File: src/rtl/mdr_datapath_pkg.sv
// ============================================================================
// | Module   : pkg_system_mdr                                                |
// | Brief    : Shared op encoding, width and helper for the MDR datapath.    |
// | Revision : 1.0                                                           |
// ============================================================================
`default_nettype none

package pkg_system_mdr;

   localparam int MDR_DW = 16;

   typedef enum logic [1:0] {
      OP_MUL  = 2'b00,
      OP_DIV  = 2'b01,
      OP_SQRT = 2'b10,
      OP_RSV  = 2'b11
   } e_op;

   typedef struct packed {
      logic [MDR_DW-1:0]        x;
      logic [MDR_DW-1:0]        y;
      e_op                      op;
      logic                     sign_q;
      logic                     sign_r;
      logic [$clog2(MDR_DW):0]  count;
      logic [2*MDR_DW-1:0]      acc;
      logic                     done;
   } st_datapath;

   // Square root retires two radicand bits per step, hence half the steps.
   function automatic int op_iters(input e_op op, input int dw);
      return (op == OP_SQRT) ? dw / 2 : dw;
   endfunction

endpackage

`default_nettype wire

File: src/rtl/mdr_datapath_iter.sv
// ============================================================================
// | Module   : mdr_iter_engine                                               |
// | Brief    : Unsigned magnitude core: shift-add MUL, restoring DIV, SQRT.  |
// | Revision : 1.0                                                           |
// ============================================================================
`default_nettype none

module mdr_iter_engine
   import pkg_system_mdr::*;
#(
   parameter int DW = MDR_DW
)
(
   input  logic              clk,
   input  logic              rst,
   input  logic              i_clean,
   input  logic              i_init,
   input  logic              i_enable,
   input  e_op               i_op,
   input  logic [DW-1:0]     i_xmag,
   input  logic [DW-1:0]     i_ymag,
   output logic              o_done,
   output logic [2*DW-1:0]   o_mag_q,
   output logic [DW-1:0]     o_mag_r
);

   localparam int c_cw = $clog2(DW) + 1;

   e_op               r_op;
   logic [c_cw-1:0]   r_cnt;
   logic              r_done;
   logic [2*DW-1:0]   r_p;
   logic [2*DW-1:0]   r_m;
   logic [DW-1:0]     r_s;
   logic [DW-1:0]     r_r;
   logic [DW-1:0]     r_q;

   logic [2*DW-1:0]   w_p;
   logic [2*DW-1:0]   w_m;
   logic [DW-1:0]     w_s;
   logic [DW-1:0]     w_r;
   logic [DW-1:0]     w_q;
   logic [DW:0]       w_t;
   logic [DW:0]       w_trial;
   logic              w_ge;
   logic              w_last;

   assign w_last = (r_cnt == c_cw'(op_iters(r_op, DW) - 1));

   // r_m is the multiplicand for MUL and the divisor for DIV; r_s is the
   // multiplier, the dividend/quotient or the radicand depending on op.
   always_comb begin
      w_p     = r_p;
      w_m     = r_m;
      w_s     = r_s;
      w_r     = r_r;
      w_q     = r_q;
      w_t     = '0;
      w_trial = '0;
      w_ge    = 1'b0;
      case (r_op)
         OP_MUL: begin
            if (r_s[0])
               w_p = r_p + r_m;
            w_m = r_m << 1;
            w_s = r_s >> 1;
         end
         OP_DIV: begin
            w_t     = {r_r, r_s[DW-1]};
            w_trial = {1'b0, r_m[DW-1:0]};
            w_ge    = (w_t >= w_trial);
            w_r     = w_ge ? DW'(w_t - w_trial) : DW'(w_t);
            w_s     = {r_s[DW-2:0], w_ge};
         end
         OP_SQRT: begin
            w_t     = {r_r[DW-2:0], r_s[DW-1:DW-2]};
            w_trial = {r_q[DW-2:0], 2'b01};
            w_ge    = (w_t >= w_trial);
            w_r     = w_ge ? DW'(w_t - w_trial) : DW'(w_t);
            w_q     = {r_q[DW-2:0], w_ge};
            w_s     = {r_s[DW-3:0], 2'b00};
         end
         default: ;
      endcase
   end

   always_ff @(posedge clk or negedge rst) begin
      if (!rst) begin
         r_op   <= OP_MUL;
         r_cnt  <= '0;
         r_done <= 1'b0;
         r_p    <= '0;
         r_m    <= '0;
         r_s    <= '0;
         r_r    <= '0;
         r_q    <= '0;
      end else if (i_clean) begin
         r_op   <= OP_MUL;
         r_cnt  <= '0;
         r_done <= 1'b0;
         r_p    <= '0;
         r_m    <= '0;
         r_s    <= '0;
         r_r    <= '0;
         r_q    <= '0;
      end else if (i_init) begin
         r_op   <= i_op;
         r_cnt  <= '0;
         r_done <= 1'b0;
         r_p    <= '0;
         r_r    <= '0;
         r_q    <= '0;
         r_m    <= {{DW{1'b0}}, (i_op == OP_MUL) ? i_xmag : i_ymag};
         r_s    <= (i_op == OP_MUL) ? i_ymag : i_xmag;
      end else if (i_enable && !r_done) begin
         r_p    <= w_p;
         r_m    <= w_m;
         r_s    <= w_s;
         r_r    <= w_r;
         r_q    <= w_q;
         r_cnt  <= r_cnt + c_cw'(1);
         if (w_last)
            r_done <= 1'b1;
      end
   end

   always_comb begin
      o_mag_q = '0;
      o_mag_r = '0;
      case (r_op)
         OP_MUL:  o_mag_q = r_p;
         OP_DIV: begin
            o_mag_q = {{DW{1'b0}}, r_s};
            o_mag_r = r_r;
         end
         OP_SQRT: begin
            o_mag_q = {{DW{1'b0}}, r_q};
            o_mag_r = r_r;
         end
         default: ;
      endcase
   end

   assign o_done = r_done;

endmodule

`default_nettype wire

File: src/rtl/mdr_datapath.sv
// ============================================================================
// | Module   : mdr_datapath                                                  |
// | Brief    : MDR operand capture, checks, sign fix-up and result commit.   |
// | Revision : 1.0                                                           |
// ============================================================================
`default_nettype none

module mdr_datapath
   import pkg_system_mdr::*;
#(
   parameter int DW = MDR_DW
)
(
   input  logic           clk,
   input  logic           rst,
   input  logic [DW-1:0]  i_data,
   input  logic [1:0]     i_op,
   input  logic           i_clean,
   input  logic           i_save_x,
   input  logic           i_save_y,
   input  logic           i_veri,
   input  logic           i_init,
   input  logic           i_enable,
   input  logic           i_veri2,
   input  logic           i_ready,
   output logic           o_error1,
   output logic           o_done,
   output logic           o_error2,
   output logic [DW-1:0]  o_result,
   output logic [DW-1:0]  o_remainder
);

   // Largest positive and largest negative magnitude representable in DW bits.
   localparam logic [2*DW-1:0] c_pos_max = {{(DW+1){1'b0}}, {(DW-1){1'b1}}};
   localparam logic [2*DW-1:0] c_neg_max = {{DW{1'b0}}, 1'b1, {(DW-1){1'b0}}};

   logic [DW-1:0]    r_x;
   logic [DW-1:0]    r_y;
   e_op              r_op;
   logic             r_sign_q;
   logic             r_sign_r;

   logic [DW-1:0]    w_xmag;
   logic [DW-1:0]    w_ymag;
   logic [2*DW-1:0]  w_mag_q;
   logic [DW-1:0]    w_mag_r;
   logic             w_done;
   logic             w_ovf;
   logic [DW-1:0]    w_res;
   logic [DW-1:0]    w_rem;

   // Unsigned DW bits already hold 2^(DW-1), so the most negative operand is exact.
   assign w_xmag = r_x[DW-1] ? (~r_x + DW'(1)) : r_x;
   assign w_ymag = r_y[DW-1] ? (~r_y + DW'(1)) : r_y;

   mdr_iter_engine #(.DW(DW)) u_engine (
      .clk      (clk),
      .rst      (rst),
      .i_clean  (i_clean),
      .i_init   (i_init),
      .i_enable (i_enable),
      .i_op     (r_op),
      .i_xmag   (w_xmag),
      .i_ymag   (w_ymag),
      .o_done   (w_done),
      .o_mag_q  (w_mag_q),
      .o_mag_r  (w_mag_r)
   );

   assign w_ovf = (r_sign_q && (|w_mag_q)) ? (w_mag_q > c_neg_max)
                                           : (w_mag_q > c_pos_max);
   assign w_res = r_sign_q ? (~w_mag_q[DW-1:0] + DW'(1)) : w_mag_q[DW-1:0];
   assign w_rem = r_sign_r ? (~w_mag_r + DW'(1)) : w_mag_r;

   assign o_error1 = i_veri & ((r_op == OP_RSV)
                             | ((r_op == OP_DIV) & (r_y == '0))
                             | ((r_op == OP_SQRT) & r_x[DW-1]));
   assign o_error2 = i_veri2 & w_done & w_ovf;
   assign o_done   = w_done;

   always_ff @(posedge clk or negedge rst) begin
      if (!rst) begin
         r_x         <= '0;
         r_y         <= '0;
         r_op        <= OP_MUL;
         r_sign_q    <= 1'b0;
         r_sign_r    <= 1'b0;
         o_result    <= '0;
         o_remainder <= '0;
      end else if (i_clean) begin
         r_x         <= '0;
         r_y         <= '0;
         r_op        <= OP_MUL;
         r_sign_q    <= 1'b0;
         r_sign_r    <= 1'b0;
         o_result    <= '0;
         o_remainder <= '0;
      end else begin
         if (i_save_x)
            r_x <= i_data;
         if (i_save_y) begin
            r_y  <= i_data;
            r_op <= e_op'(i_op);
         end
         if (i_init) begin
            r_sign_q <= (r_op != OP_SQRT) & (r_x[DW-1] ^ r_y[DW-1]);
            r_sign_r <= r_x[DW-1];
         end
         if (i_ready && w_done) begin
            o_result    <= w_res;
            o_remainder <= w_rem;
         end
      end
   end

endmodule

`default_nettype wire

File: config.mk
export PLATFORM = ihp-sg13g2
export DESIGN_NAME = mdr_datapath
export DESIGN_NICKNAME = d
export VERILOG_FILES = /design/src/rtl/mdr_datapath_pkg.sv /design/src/rtl/mdr_datapath_iter.sv /design/src/rtl/mdr_datapath.sv
export SDC_FILE = /design/constraint.sdc
export NUM_CORES = 1
export LEC_CHECK = 0
export BUFFER_PORTS_ARGS = -buffer_cell sg13g2_buf_2
export CORE_UTILIZATION = 63
export CTS_CLUSTER_DIAMETER = 150
export DETAILED_ROUTE_END_ITERATION = 10
export GPL_TIMING_DRIVEN = 0
export MAX_ROUTING_LAYER = Metal4
export PLACE_DENSITY = 0.83
export SLEW_MARGIN = 20
export SYNTH_ARGS = -nofsm -noshare
export SYNTH_HDL_FRONTEND = slang
export SYNTH_SLANG_ARGS = --single-unit
export TNS_END_PERCENT = 30
File: constraint.sdc
create_clock -name clk -period 2.8 [get_ports clk]
set_input_delay 0.28 -clock clk [delete_from_list [all_inputs] [get_ports clk]]
set_output_delay 0.28 -clock clk [all_outputs]
set_load 0.02 [all_outputs]
==> results of run 1 <==
metal layers:
metal	GRT usage, %	vias to the layer above
Metal5	-	-
Metal4	2.37	0
Metal2	38.5	7299
Metal1	-	7443
Metal3	21.8	1070
kinds of logic (layout without fill, tap and decap cells):
family / Yosys count / in the layout
simple gates: 836 / 836
compound gates: 458 / 458
buf+inv: 342 / 645
xor+xnor: 179 / 179
flops: 188 / 188
mux: 29 / 29
worst register-to-register path: stages, from the launching register on:
cell,delay [ps]
dfrbpq_2,210
buf_8,90
buf_1,90
nor2_2,80
buf_1,120
buf_2,140
a22oi_1,230
and4_1,220
and2_2,120
nand3_1,120
buf_1,100
buf_1,70
buf_1,60
buf_1,70
buf_1,60
buf_1,60
buf_1,60
buf_2,70
buf_1,70
buf_2,70
buf_1,70
buf_1,70
buf_1,60
buf_1,60
nand2_1,50
xor2_1,120
o21ai_1,90
final cells by class:
| class | count | area [sq um] | share of cell area (%) |
|---|---|---|---|
| Timing Repair Buffer | 254 | 2030 | 6.77 |
| Buffer | 261 | 2120 | 7.08 |
| Clock buffer | 49 | 1500 | 5.02 |
| Clock inverter | 4 | 21.8 | 0.0726 |
| Multi-Input combinational cell | 1502 | 14700 | 48.9 |
| Sequential cell | 188 | 9210 | 30.7 |
| Inverter | 77 | 434 | 1.45 |
Yosys cell counts (all sizes together):
| cell type | number | area share (%) |
|---|---|---|
| nor3 | 53 | 1.8 |
| a221oi | 29 | 1.6 |
| nor2b | 35 | 1.2 |
| buf | 265 | 8.1 |
| and2 | 30 | 1.0 |
| or4 | 4 | 0.22 |
| nor4 | 18 | 0.74 |
| inv | 77 | 1.6 |
| xnor2 | 120 | 6.6 |
| nand2b | 82 | 2.9 |
| xor2 | 59 | 3.2 |
| mux2 | 29 | 2.0 |
| or2 | 22 | 0.76 |
| nor2 | 204 | 5.6 |
| nand3b | 15 | 0.72 |
| a21oi | 191 | 6.6 |
| nand2 | 281 | 7.8 |
| nand4 | 16 | 0.66 |
| or3 | 18 | 0.87 |
| dfrbpq | 188 | 35 |
| nand3 | 45 | 1.5 |
| a22oi | 53 | 2.2 |
| and4 | 6 | 0.33 |
| o21ai | 160 | 5.5 |
| and3 | 7 | 0.34 |
| a21o | 25 | 1.2 |
sequential cells by signal (all words and copies together) (netlist names):
| register | flops |
|---|---|
| u_engine.r_m | 32 |
| r_sign_q | 1 |
| u_engine.r_s | 16 |
| r_x | 16 |
| r_op | 2 |
| u_engine.r_r | 16 |
| r_y | 16 |
| u_engine.r_p | 32 |
| o_remainder | 16 |
| u_engine.r_op | 2 |
| o_result | 16 |
| r_sign_r | 1 |
| u_engine.r_cnt | 5 |
| u_engine.o_done | 1 |
| u_engine.r_q | 16 |
how the worst min path moves through the flow:
| stage | start | endpoint | slack [ps] | cells after the start |
|---|---|---|---|---|
| floorplan | u_engine.r_s[0]$_DFFE_PN0P_ | u_engine.r_s[0]$_DFFE_PN0P_ | 280 | 2 |
| global placement | o_remainder[3]$_DFFE_PN0P_ | o_remainder[3]$_DFFE_PN0P_ | 270 | 2 |
| detailed placement | o_remainder[1]$_DFFE_PN0P_ | o_remainder[1]$_DFFE_PN0P_ | 280 | 2 |
| CTS | i_data[11] | r_y[11]$_DFFE_PN0P_ | 50 | 3 |
| global route | i_data[11] | r_y[11]$_DFFE_PN0P_ | 50 | 3 |
| finish | i_data[11] | r_y[11]$_DFFE_PN0P_ | 80 | 3 |
through the flow:
step | utilization (%) | instances | TNS, ps
floorplan | - | 2032 | 0
global placement | 65.8 | 2090 | -2230
detailed placement | 68.5 | 2244 | -1240
CTS | 72.9 | 2331 | -32.7
global route | 73.2 | 2335 | -290
finish | 73.2 | 2335 | -37.4
power by group through the flow:
stage                     logic [uW]  registers, uW  clock network [uW]
after floorplan                  759           3770                   0
after global placement           994           3800                   0
after detailed placement        1080           3780                   0
after CTS                       1110           3750                2590
after global routing            1240           3750                2720
final                           1150           3750                2600
timing repair:
action | CTS | global route
endpoints found under the setup margin | 9 | 18
gates resized for setup | 12 | 20
pin swaps | 7 | 8
cloned | 0 | 0
setup buffers | 37 | 14
==> results by group, run 1 <==
Worst setup path
  • CP delay by family, top: simple AND/OR/NAND/NOR gates
  • WS Path Type: flop to output pin
  • Critical path endpoint category: output pin
  • Slowest-stage cell, CP: a22oi_1
  • Critical path's largest stage delay: ~230 ps
  • R2R setup slack: approximately 40 ps
  • Reg-to-reg endpoint: o_result[10]$_DFFE_PN0P_
  • CP cell instances: buf_8, buf_1, nor2_2, buf_1, buf_2, a22oi_1, and4_1, and2_2, nand3_1, buf_2, nor2_2, and4_1, and3_1, o21ai_1, and3_1, buf_8
  • Crit path DAT: 2560 ps
  • Reg2Reg Depth: 26
  • Stages on the worst setup path: 16
  • Crit-path max FO: 8
  • Reg2Reg Launch Point: u_engine.r_op[0]$_DFFE_PN0P_
  • Worst setup path endpoint: o_error2
  • Critical path buffers and inverters: 6
  • Critical path origin: u_engine.r_op[0]$_DFFE_PN0P_
  • Crit start category: flop
  • Required @ worst endpoint: 2520 ps

Floorplanning
  • Die Ht: 240 um
  • Standard-cell row count: 53
  • Initial Util: between 60% and 70%
  • # IOs: between 60 and 70
  • Die width: approximately 240 um
  • Core area: 41,000 sq um
  • Tapcells: 0
  • Die area: between 50,000 and 60,000 sq um

STA
  • Final setup margin: -37.4 ps
  • Final setup fails: 1
  • Worst Max-Slew Pin Slew: ~340 ps
  • Max-fanout violation count: 1
  • Tmin final: ~2800 ps
  • Final Max Tran Viols: 0
  • Endpoints failing hold: 0
  • Worst Skew: between 10 and 15 ps
  • Highest clock rate: between 300 and 400 MHz
  • Hold slack: a little over 80 ps
  • Fin crit share: 101%
  • Slew Limit Headroom: between 80% and 90%
  • RSZ-0062 raised after global routing: true

CTS
  • H-tree Lvls: 5
  • Worst skew pair latency: around 380 ps
  • Clk pin slew, worst setup/hold paths: approximately 30 ps
  • Root buf cell: buf_8
  • CTS Sinks: approximately 190
  • Hold-fix buffers, CTS: 0
  • CTS tree: done
  • CTS Buffer Depth: 3
  • Num CTS Buffers: 49

Synth
  • Synthesized instance count: roughly 2,000
  • XOR/XNOR Fraction of Synth Area: about 9.8%
  • Mux cell area share after synthesis: 1.99%
  • Largest family of logic cells by synthesized area: simple AND/OR/NAND/NOR gates
  • Post-synthesis compound-gate area fraction: around 17%
  • Syn_area_per_cell: ~13 sq um
  • Cell area after synthesis: between 20,000 and 30,000 sq um
  • Register bit total from synthesis: ~190
  • Netlist cell types: 36
  • Syn nets: between 2,000 and 2,500
  • Seq/Total Area, Yosys: about a third
  • Ys Warns: 1
  • Simple-Gate Fraction of Synth Area: 26.5%

Outcome
  • Failing checks: fanout limit, setup timing
  • Status: finished, violations left

Place
  • Routability Congestion: slightly below 0.7
  • Dpl cell area: between 20,000 and 30,000 sq um
  • Port Buffers: 58
  • Pre-CTS setup slack: -190 ps
  • HPWL Detailed: approximately 52 mm

Power
  • Leak: 0.862 uW
  • Sw Share: ~21%
  • Logic pwr share: about 15%
  • Total design power: around 7500 uW
  • PwrDens: 250 nW/um^2
  • Internal power: 5890 uW
  • NetSw: 1610 uW
  • Max IR drop VDD: 5.58 mV
  • Sequential share of power: ~50%
  • Clock group share of total power: about 35%

Route
  • Drt total wl: 67.0 mm
  • Vias/cell: ~6.8
  • Routed vias: 15,812
  • Drt drc: 0
  • DRT iter0 DRCs: around 1,600
  • Top layer in use: Metal4
  • Metal3 wire len: 27.6 mm
  • DRT Metal2 WL: 31.5 mm
  • Post-route antenna net violation count: 0
  • Drt wl/cell: around 29 um
  • First-pass iteration count of the detailed router: 5
  • Metal4 WL: 7.95 mm

Final layout
  • Filler cell count in the final layout: 1,914
  • Ant. Diodes: 0
  • Area Overhead vs Synth: 13.5%
  • Most frequent cells in the layout: 405 x buf_1, 278 x nand2_1, 201 x nor2_1
  • Final instance area: about 30,000 sq um
  • Layout cell share with drive strength beyond 1: between 7 and 8%
  • Most common cell after layout, fill and taps aside: buf_1
  • Nets: roughly 2,400

GRT
  • Grt ovf: 0
  • Largest net degree at the start of global routing: 17
  • Global-route wire length before repair: 102 mm
  • GRT Util Overall: approximately a fifth
  • Initial antenna violation count: 0
  • Vias in the first global route: between 10,000 and 15,000

Worst hold path
  • Hold Crit Class: input port to flop

Flow run
  • MaxCap Viol Count: 0
(Power assumes the default switching activity.)
==> run 2: changes to the inputs <==
--- a/config.mk
+++ b/config.mk
@@ -6,14 +6,14 @@
 export NUM_CORES = 1
 export LEC_CHECK = 0
 export BUFFER_PORTS_ARGS = -buffer_cell sg13g2_buf_2
-export CORE_UTILIZATION = 63
+export CORE_UTILIZATION = 31
 export CTS_CLUSTER_DIAMETER = 150
 export DETAILED_ROUTE_END_ITERATION = 10
 export GPL_TIMING_DRIVEN = 0
 export MAX_ROUTING_LAYER = Metal4
-export PLACE_DENSITY = 0.83
 export SLEW_MARGIN = 20
 export SYNTH_ARGS = -nofsm -noshare
 export SYNTH_HDL_FRONTEND = slang
+export SYNTH_HIERARCHICAL = 1
 export SYNTH_SLANG_ARGS = --single-unit
 export TNS_END_PERCENT = 30
==> run 2 against run 1 <==
Compared with the run above:
- largest cell class unchanged
- total power increased by 15%
- the run ends with fanout limit unresolved
- non-clock buffer count fell by 87
- register-to-register slack worse by 30 ps
- critical path type is now flop to flop
- flip-flop and latch count did not move
- cell count down 4.2%
- global-route usage shrank 9.6 points
==> results by group, run 2 <==
Floorplanning
  • Core area: 82,900 sq um (+100%)
  • Die width: 324 um (+35%)
  • Die Ht: 324 um (+35%)
  • # IOs: 63 (unchanged)
  • Standard-cell row count: 76 (+43%)
  • Die area: 105,000 sq um (+83%)
  • Initial Util: 31.2% (-33 points)
  • Tapcells: 0 (unchanged)

Worst setup path
  • Reg-to-reg endpoint: u_engine/r_r[3]$_DFFE_PN0P_
  • Crit start category: flop
  • Critical path origin: u_engine/r_m[0]$_DFFE_PN0P_
  • Reg2Reg Depth: 30 (+15%)
  • Crit-path max FO: 8 (unchanged)
  • CP dominant cell by count: buf_1
  • Critical path endpoint category: flop
  • Required @ worst endpoint: 3000 ps (+480 ps)
  • Slowest-stage cell, CP: dfrbpq_2
  • Critical path's largest stage delay: 190 ps (-40 ps)
  • R2R setup slack: 10 ps (-30 ps)
  • Critical path buffers and inverters: 19 (+13)
  • Reg2Reg Launch Point: u_engine/r_m[0]$_DFFE_PN0P_
  • CP delay by family, top: buffers and inverters
  • WS Path Type: flop to flop
  • Crit path DAT: 2990 ps (+430 ps)

Final layout
  • Layout Cells excl Fill: 2,236 (-4.2%)
  • Most frequent cells in the layout: 320 x buf_1, 202 x nand2_1, 186 x dfrbpq_1
  • Final instance area: 30,300 sq um (+1.0%)
  • Ant. Diodes: 0 (unchanged)
  • Nets: 2,262 (-4.2%)
  • Sequential cell area: 9210 sq um (about the same)
  • Biggest regs: u_engine/r_m (32), u_engine/r_p (32)
  • Area of the multi-input gates: 14,500 sq um (-0.93%)
  • Layout cell share with drive strength beyond 1: 8.81% (+1.2 points)
  • Area Overhead vs Synth: 17.1%
  • Filler cell count in the final layout: 5,372 (+180%)
  • Most common cell after layout, fill and taps aside: buf_1

STA
  • Slew Limit Headroom: 80.5% (-5.9 points)
  • Worst Skew: 30.0 ps (+19.1 ps)
  • Fin crit share: 99.5% (-1.9 points)
  • Highest clock rate: 359 MHz (+1.9%)
  • Worst Max-Slew Pin Slew: 489 ps (+147 ps)
  • Final Max Tran Viols: 0 (unchanged)
  • Endpoints failing hold: 0 (unchanged)
  • Tmin final: 2790 ps (-52.3 ps)
  • Max-fanout violation count: 1 (unchanged)
  • Final setup fails: 0 (-1)
  • Fin Setup TNS: 0 ps (+37.4 ps)

CTS
  • CTS Sinks: 188 (unchanged)
  • Hold-fix buffers, CTS: 0 (unchanged)
  • Worst skew pair latency: 320 ps (-60 ps)
  • H-tree Lvls: 5 (unchanged)
  • Num CTS Buffers: 49 (unchanged)
  • CTS Buffer Depth: 3 (unchanged)
  • Clk pin slew, worst setup/hold paths: 20 ps (about the same)
  • Root buf cell: buf_16
  • CTS tree: done

Power
  • Leak: 3.44 uW (+300%)
  • Clock group share of total power: 41.4% (+6.8 points)
  • Max IR drop VDD: 6.46 mV (+16%)
  • Sequential share of power: 43.8% (-6.2 points)
  • Internal power: 6790 uW (+15%)
  • NetSw: 1850 uW (+15%)
  • PwrDens: 285 nW/um^2 (+14%)
  • Sw Share: 21.4% (-0.12 points)
  • Logic pwr share: 14.8% (-0.6 points)

Route
  • Vias/cell: 6.70 (-1.1%)
  • Drt drc: 0 (unchanged)
  • Drt total wl: 66.7 mm (-0.46%)
  • Drt wl/cell: 29.8 um (+3.9%)
  • Routed vias: 14,978 (-5.3%)
  • Post-route antenna net violation count: 0 (unchanged)
  • First-pass iteration count of the detailed router: 7 (+2)
  • DRT iter0 DRCs: 1,109 (-32%)

Synth
  • Synth top cells by count: 202 x nand2_1, 188 x dfrbpq_1, 173 x o21ai_1, 163 x nor2_1, 162 x a21oi_1
  • Syn nets: 1,962 (-4.8%)
  • Ys Warns: 4 (+3)
  • Largest area contributor in the netlist: dfrbpq_1
  • Register bit total from synthesis: 188 (unchanged)
  • Most frequent cell after synthesis: nand2_1
  • Syn_area_per_cell: 13.4 sq um (+2.9%)
  • Netlist cell types: 39 (+8.3%)
  • Post-synth top flop: dfrbpq_1
  • Top cell type's share of synthesized area: 35.6% (+0.73 points)
  • Seq/Total Area, Yosys: 35.6% (+0.73 points)
  • Synthesized instance count: 1,934 (-4.8%)
  • Main area contributors after synthesis: dfrbpq_1 36%, xnor2_1 6.2%, o21ai_1 6.1%
  • Cell area after synthesis: 25,900 sq um (-2.0%)

Worst hold path
  • WHS Path Cells: 3 (unchanged)
  • Hold Crit Class: input port to flop
  • Hold wc startpoint: i_data[2]
  • Worst Hold Endpoint: r_y[2]$_DFFE_PN0P_

GRT
  • Initial antenna violation count: 0 (unchanged)
  • Grt ovf: 0 (unchanged)
  • Global-route wire length before repair: 100 mm (-2.0%)
  • Largest net degree at the start of global routing: 17 (unchanged)
  • GRT Util Overall: 11.3% (-9.6 points)
  • Vias in the first global route: 14,571 (-1.0%)

Place
  • HPWL Detailed: 53.1 mm (+2.5%)
  • Routability Congestion: 0.631 (-8.9%)
  • Post-placement cell count: 2,132 (-5.0%)
  • Port Buffers: 60 (+3.4%)
  • Dpl cell area: 27,400 sq um (-2.3%)

Outcome
  • Status: finished, violations left
  • Failing checks: fanout limit

Flow run
  • MaxCap Viol Count: 0 (unchanged)
run 2: changes by cell type after synthesis, sizes merged, moves of 32 or more:
cell / before / now
buf: 265 / 179
nand2: 281 / 203
nor2: 204 / 164
inv: 77 / 116
and2: 30 / 68
nor3: 53 / 85
run 2: layer usage:
metal,wire [um],global-route usage [%],vias up
Metal2,31300,19.1,6931
Metal1,-,-,7334
Metal4,3970,0.150,0
Metal3,31400,14.0,713
Metal5,0,-,-
run 2: worst max-delay path by stage:
stage                     slack [ps]  depth (start not counted)                      endpoint
after floorplan                  650                         13  u_engine/r_p[20]$_DFFE_PN0P_
after global placement          -230                          1   o_remainder[15]$_DFFE_PN0P_
after detailed placement        -410                         20                      o_error2
after CTS                         10                         19                      o_error2
after global routing             -80                         30   u_engine/r_r[3]$_DFFE_PN0P_
final                             10                         30   u_engine/r_r[3]$_DFFE_PN0P_
run 2: final cells by class:
cell class / count / share of cell area (%)
sequential: 188 / 30.4
clock buffer: 49 / 7.34
buffer: 177 / 5.22
timing repair buffer: 251 / 6.87
clock inverter: 4 / 0.0719
multi-input combinational: 1451 / 48.0
inverter: 116 / 2.12
run 2: per-stage QoR:
stage               utilization (%)  hold slack [ps]  worst slack (ps)  power, uW
floorplan                         -              271               649       4640
global placement               31.9              274              -235       4950
detailed placement             33.1              275              -410       5020
CTS                            36.1              107              12.4       8600
global route                   36.5              110             -81.5       8900
finish                         36.5              161              14.8       8640
run 2: repair_timing:
item | 4_1_cts | 5_1_grt
resized for setup | 27 | 27
pin swaps | 7 | 11
setup buffers | 24 | 31
endpoints found under the setup margin | 11 | 20
run 2: worst register-to-register path: cells and delay by family (launching register included):
kind,cells,stage delay (ps)
buffers and inverters,19,1390
AO/OA/AOI/OAI,7,690
AND/OR/NAND/NOR,3,270
flip-flops,1,190
XOR/XNOR,1,160
run 2: power by group through the flow:
stage | sequential (uW) | clock (uW) | combinational [uW]
CTS | 3780 | 3590 | 1220
detailed placement | 3810 | 0 | 1210
floorplan | 3790 | 0 | 850
global route | 3790 | 3720 | 1390
global placement | 3830 | 0 | 1120
finish | 3780 | 3570 | 1280
run 2: cells by family after synthesis:
family / count (synthesis) / synth area share, %
multiplexers: 33 / 2.31
flip-flops: 188 / 35.6
AO/OA/AOI/OAI: 466 / 18.0
buffers and inverters: 295 / 8.52
AND/OR/NAND/NOR: 804 / 27.3
XOR/XNOR: 148 / 8.30
==> run 3: changes to the inputs <==
--- a/config.mk
+++ b/config.mk
@@ -5,8 +5,9 @@
 export SDC_FILE = /design/constraint.sdc
 export NUM_CORES = 1
 export LEC_CHECK = 0
+export ABC_AREA = 0
 export BUFFER_PORTS_ARGS = -buffer_cell sg13g2_buf_2
-export CORE_UTILIZATION = 31
+export CORE_UTILIZATION = 36
 export CTS_CLUSTER_DIAMETER = 150
 export DETAILED_ROUTE_END_ITERATION = 10
 export GPL_TIMING_DRIVEN = 0
==> run 3 against run 2 <==
Compared with the run above:
- the run still ends with fanout limit unresolved
- routed wire length decreased by 0.33%
- clock-buffer cell count unchanged
- register-to-register slack better by 110 ps
- flip-flop and latch count is the same
- cell count decreased by 0.67%
- total power is 11% lower
- critical path type unchanged
==> results by group, run 3 (synthesized netlist as in run 2, its figures left out) <==
Floorplanning
  • # IOs: 63 (unchanged)
  • Standard-cell row count: 70 (-7.9%)
  • Tapcells: 0 (unchanged)
  • Initial Util: 36.6% (+5.4 points)
  • Core area: 70,700 sq um (-15%)
  • Die area: 91,900 sq um (-12%)
  • Die width: 303 um (-6.4%)
  • Die Ht: 303 um (-6.4%)

Power
  • Leak: 2.71 uW (-21%)
  • PwrDens: 260 nW/um^2 (-8.9%)
  • Max IR drop VDD: 5.43 mV (-16%)

Flow run
  • MaxCap Viol Count: 0 (unchanged)

GRT
  • Routing usage on Metal2: 21.8% (+2.7 points)
  • Gr busiest metal: Metal2
  • Metal4 Use GR: 0.392% (+0.24 points)
  • Vias in the first global route: 14,414 (-1.1%)
  • Largest net degree at the start of global routing: 17 (unchanged)
  • Initial antenna violation count: 0 (unchanged)
  • GRT Util Overall: 12.8% (+1.5 points)
  • Grt ovf: 0 (unchanged)
  • Global-route wire length before repair: 101 mm (+0.40%)
  • Grt Metal3 use: 15.4% (+1.4 points)

STA
  • Highest clock rate: 373 MHz (+4.0%)
  • Fin crit share: 95.7% (-3.8 points)
  • Max-fanout violation count: 1 (unchanged)
  • Worst Skew: 13.1 ps (-16.9 ps)
  • Tmin final: 2680 ps (-106 ps)
  • Fin Setup TNS: 0 ps (unchanged)
  • Endpoints failing hold: 0 (unchanged)
  • Worst Max-Slew Pin Slew: 423 ps (-66.6 ps)
  • Slew Limit Headroom: 83.1% (+2.7 points)
  • Final setup fails: 0 (unchanged)
  • Final Max Tran Viols: 0 (unchanged)

Worst setup path
  • Crit start category: flop
  • WS Path Type: flop to flop
  • Crit path DAT: 2950 ps (-40 ps)
  • Critical path buffers and inverters: 6 (-13)
  • Critical path's largest stage delay: 260 ps (+70 ps)
  • CP dominant cell by count: o21ai_1
  • Crit-path max FO: 8 (unchanged)
  • Slowest-stage cell, CP: nand4_1
  • CP cell instances: buf_16, buf_2, nand2b_2, nor2_1, o21ai_1, a21oi_2, a221oi_1, buf_4, o21ai_1, nand4_1, buf_1, nor4_2, buf_2, buf_2, nor4_1, xnor2_1, o21ai_1, o21ai_1
  • Critical path endpoint category: flop
  • CP delay by family, top: buffers and inverters
  • Required @ worst endpoint: 3070 ps (+70 ps)

Worst hold path
  • Hold Crit Class: input port to flop

Route
  • Vias/cell: 6.68 (-0.27%)
  • Post-route antenna net violation count: 0 (unchanged)
  • DRT iter0 DRCs: 1,055 (-4.9%)
  • Drt wl/cell: 29.9 um (+0.34%)
  • Drt total wl: 66.5 mm (-0.33%)
  • Routed vias: 14,838 (-0.93%)
  • First-pass iteration count of the detailed router: 5 (-2)
  • Drt drc: 0 (unchanged)

CTS
  • CTS Buffer Depth: 3 (unchanged)
  • CTS Sinks: 188 (unchanged)
  • Num CTS Buffers: 49 (unchanged)
  • Hold-fix buffers, CTS: 0 (unchanged)
  • Clk pin slew, worst setup/hold paths: 30 ps (about the same)
  • CTS tree: done
  • H-tree Lvls: 5 (unchanged)
  • Root buf cell: buf_8
  • Worst skew pair latency: 390 ps (+70 ps)

Final layout
  • Post-layout util: 41.6% (+5.1 points)
  • Filler cell count in the final layout: 4,491 (-16%)
  • Most common cell after layout, fill and taps aside: buf_1
  • Nets: 2,247 (-0.66%)
  • Ant. Diodes: 0 (unchanged)
  • Most frequent cells in the layout: 302 x buf_1, 202 x nand2_1, 187 x dfrbpq_1
  • Area Overhead vs Synth: 13.8%
  • Biggest regs: u_engine/r_m (32), u_engine/r_p (32)
  • Layout cell share with drive strength beyond 1: 8.73% (-0.076 points)

Place
  • Routability Congestion: 0.655 (+3.9%)
  • Port Buffers: 60 (unchanged)
  • HPWL Detailed: 52.6 mm (-1.0%)

Outcome
  • Status: finished, violations left
  • Failing checks: fanout limit
## run 3: changes by cell type in the layout (fill, tap and decap cells not counted), moves of 2 or more
cell / delta
buf_8: +34
buf_16: -33
buf_1: -18
buf_2: +3
inv_1: +2
inv_2: -2
## run 3: power by group
group,switching [uW],internal [uW]
logic,758,504
clock network,911,1700
registers,45.6,3730
## run 3: what timing repair did
item,in CTS,in global routing
endpoints found under the setup margin,13,17
setup buffers,28,17
pin swaps,8,14
resized for setup,33,17
endpoints found under the hold margin,0,0
## run 3: cell type report
cell class                      instances  area, sq um  area share, %
Clock buffer                           49         1500           5.11
Inverter                              116          639           2.17
Multi-Input combinational cell       1451        14500           49.3
Timing Repair Buffer                  236         1970           6.69
Buffer                                177         1600           5.42
Clock inverter                          4         21.8         0.0739
Sequential cell                       188         9210           31.3
## run 3: worst reg2reg max path: cells and delay by family, from the launching register on
| family | cells | stage delay (ps) |
|---|---|---|
| AOI/OAI and AO/OA | 6 | 720 |
| xor gates and xnor gates | 1 | 120 |
| and+or+nand+nor | 5 | 750 |
| DFF | 1 | 210 |
| buffers and inverters | 6 | 770 |
## run 3: metal layers
layer   up-vias  routed length (um)  part of all wire (%)
Metal1     7290                   -                     -
Metal2     6952               31800                    48
Metal3      596               30800                    46
Metal4        0                3790                   5.7
Metal5        -                   0                     0
## run 3: path summary, 6_finish.rpt
path                       cells after the start  slack, ps                        start                           end
min reg2reg                                    2        280   o_remainder[6]$_DFFE_PN0P_    o_remainder[6]$_DFFE_PN0P_
max reg2reg                                   18        120  u_engine/r_m[0]$_DFFE_PN0P_   u_engine/r_r[4]$_DFFE_PN0P_
max in group asynchronous                      5       1580                          rst   u_engine/r_m[0]$_DFFE_PN0P_
max                                           18        120  u_engine/r_m[0]$_DFFE_PN0P_   u_engine/r_r[4]$_DFFE_PN0P_
min                                            3         70                    i_data[6]            r_x[6]$_DFFE_PN0P_
min in group asynchronous                      2        320                          rst  u_engine/r_p[30]$_DFFE_PN0P_
## run 3: metrics by stage
step | instance area (sq um) | power [uW] | hold slack (ps) | worst slack (ps) | instances
after global placement | 26400 | 4940 | 274 | -243 | 1994
after detailed placement | 27400 | 5010 | 277 | -453 | 2132
after floorplan | 25900 | 4640 | 271 | 649 | 1934
after CTS | 29300 | 7630 | 30.4 | 1.75 | 2212
after global routing | 29500 | 7930 | 23.9 | -22.0 | 2221
final | 29500 | 7650 | 70.2 | 121 | 2221
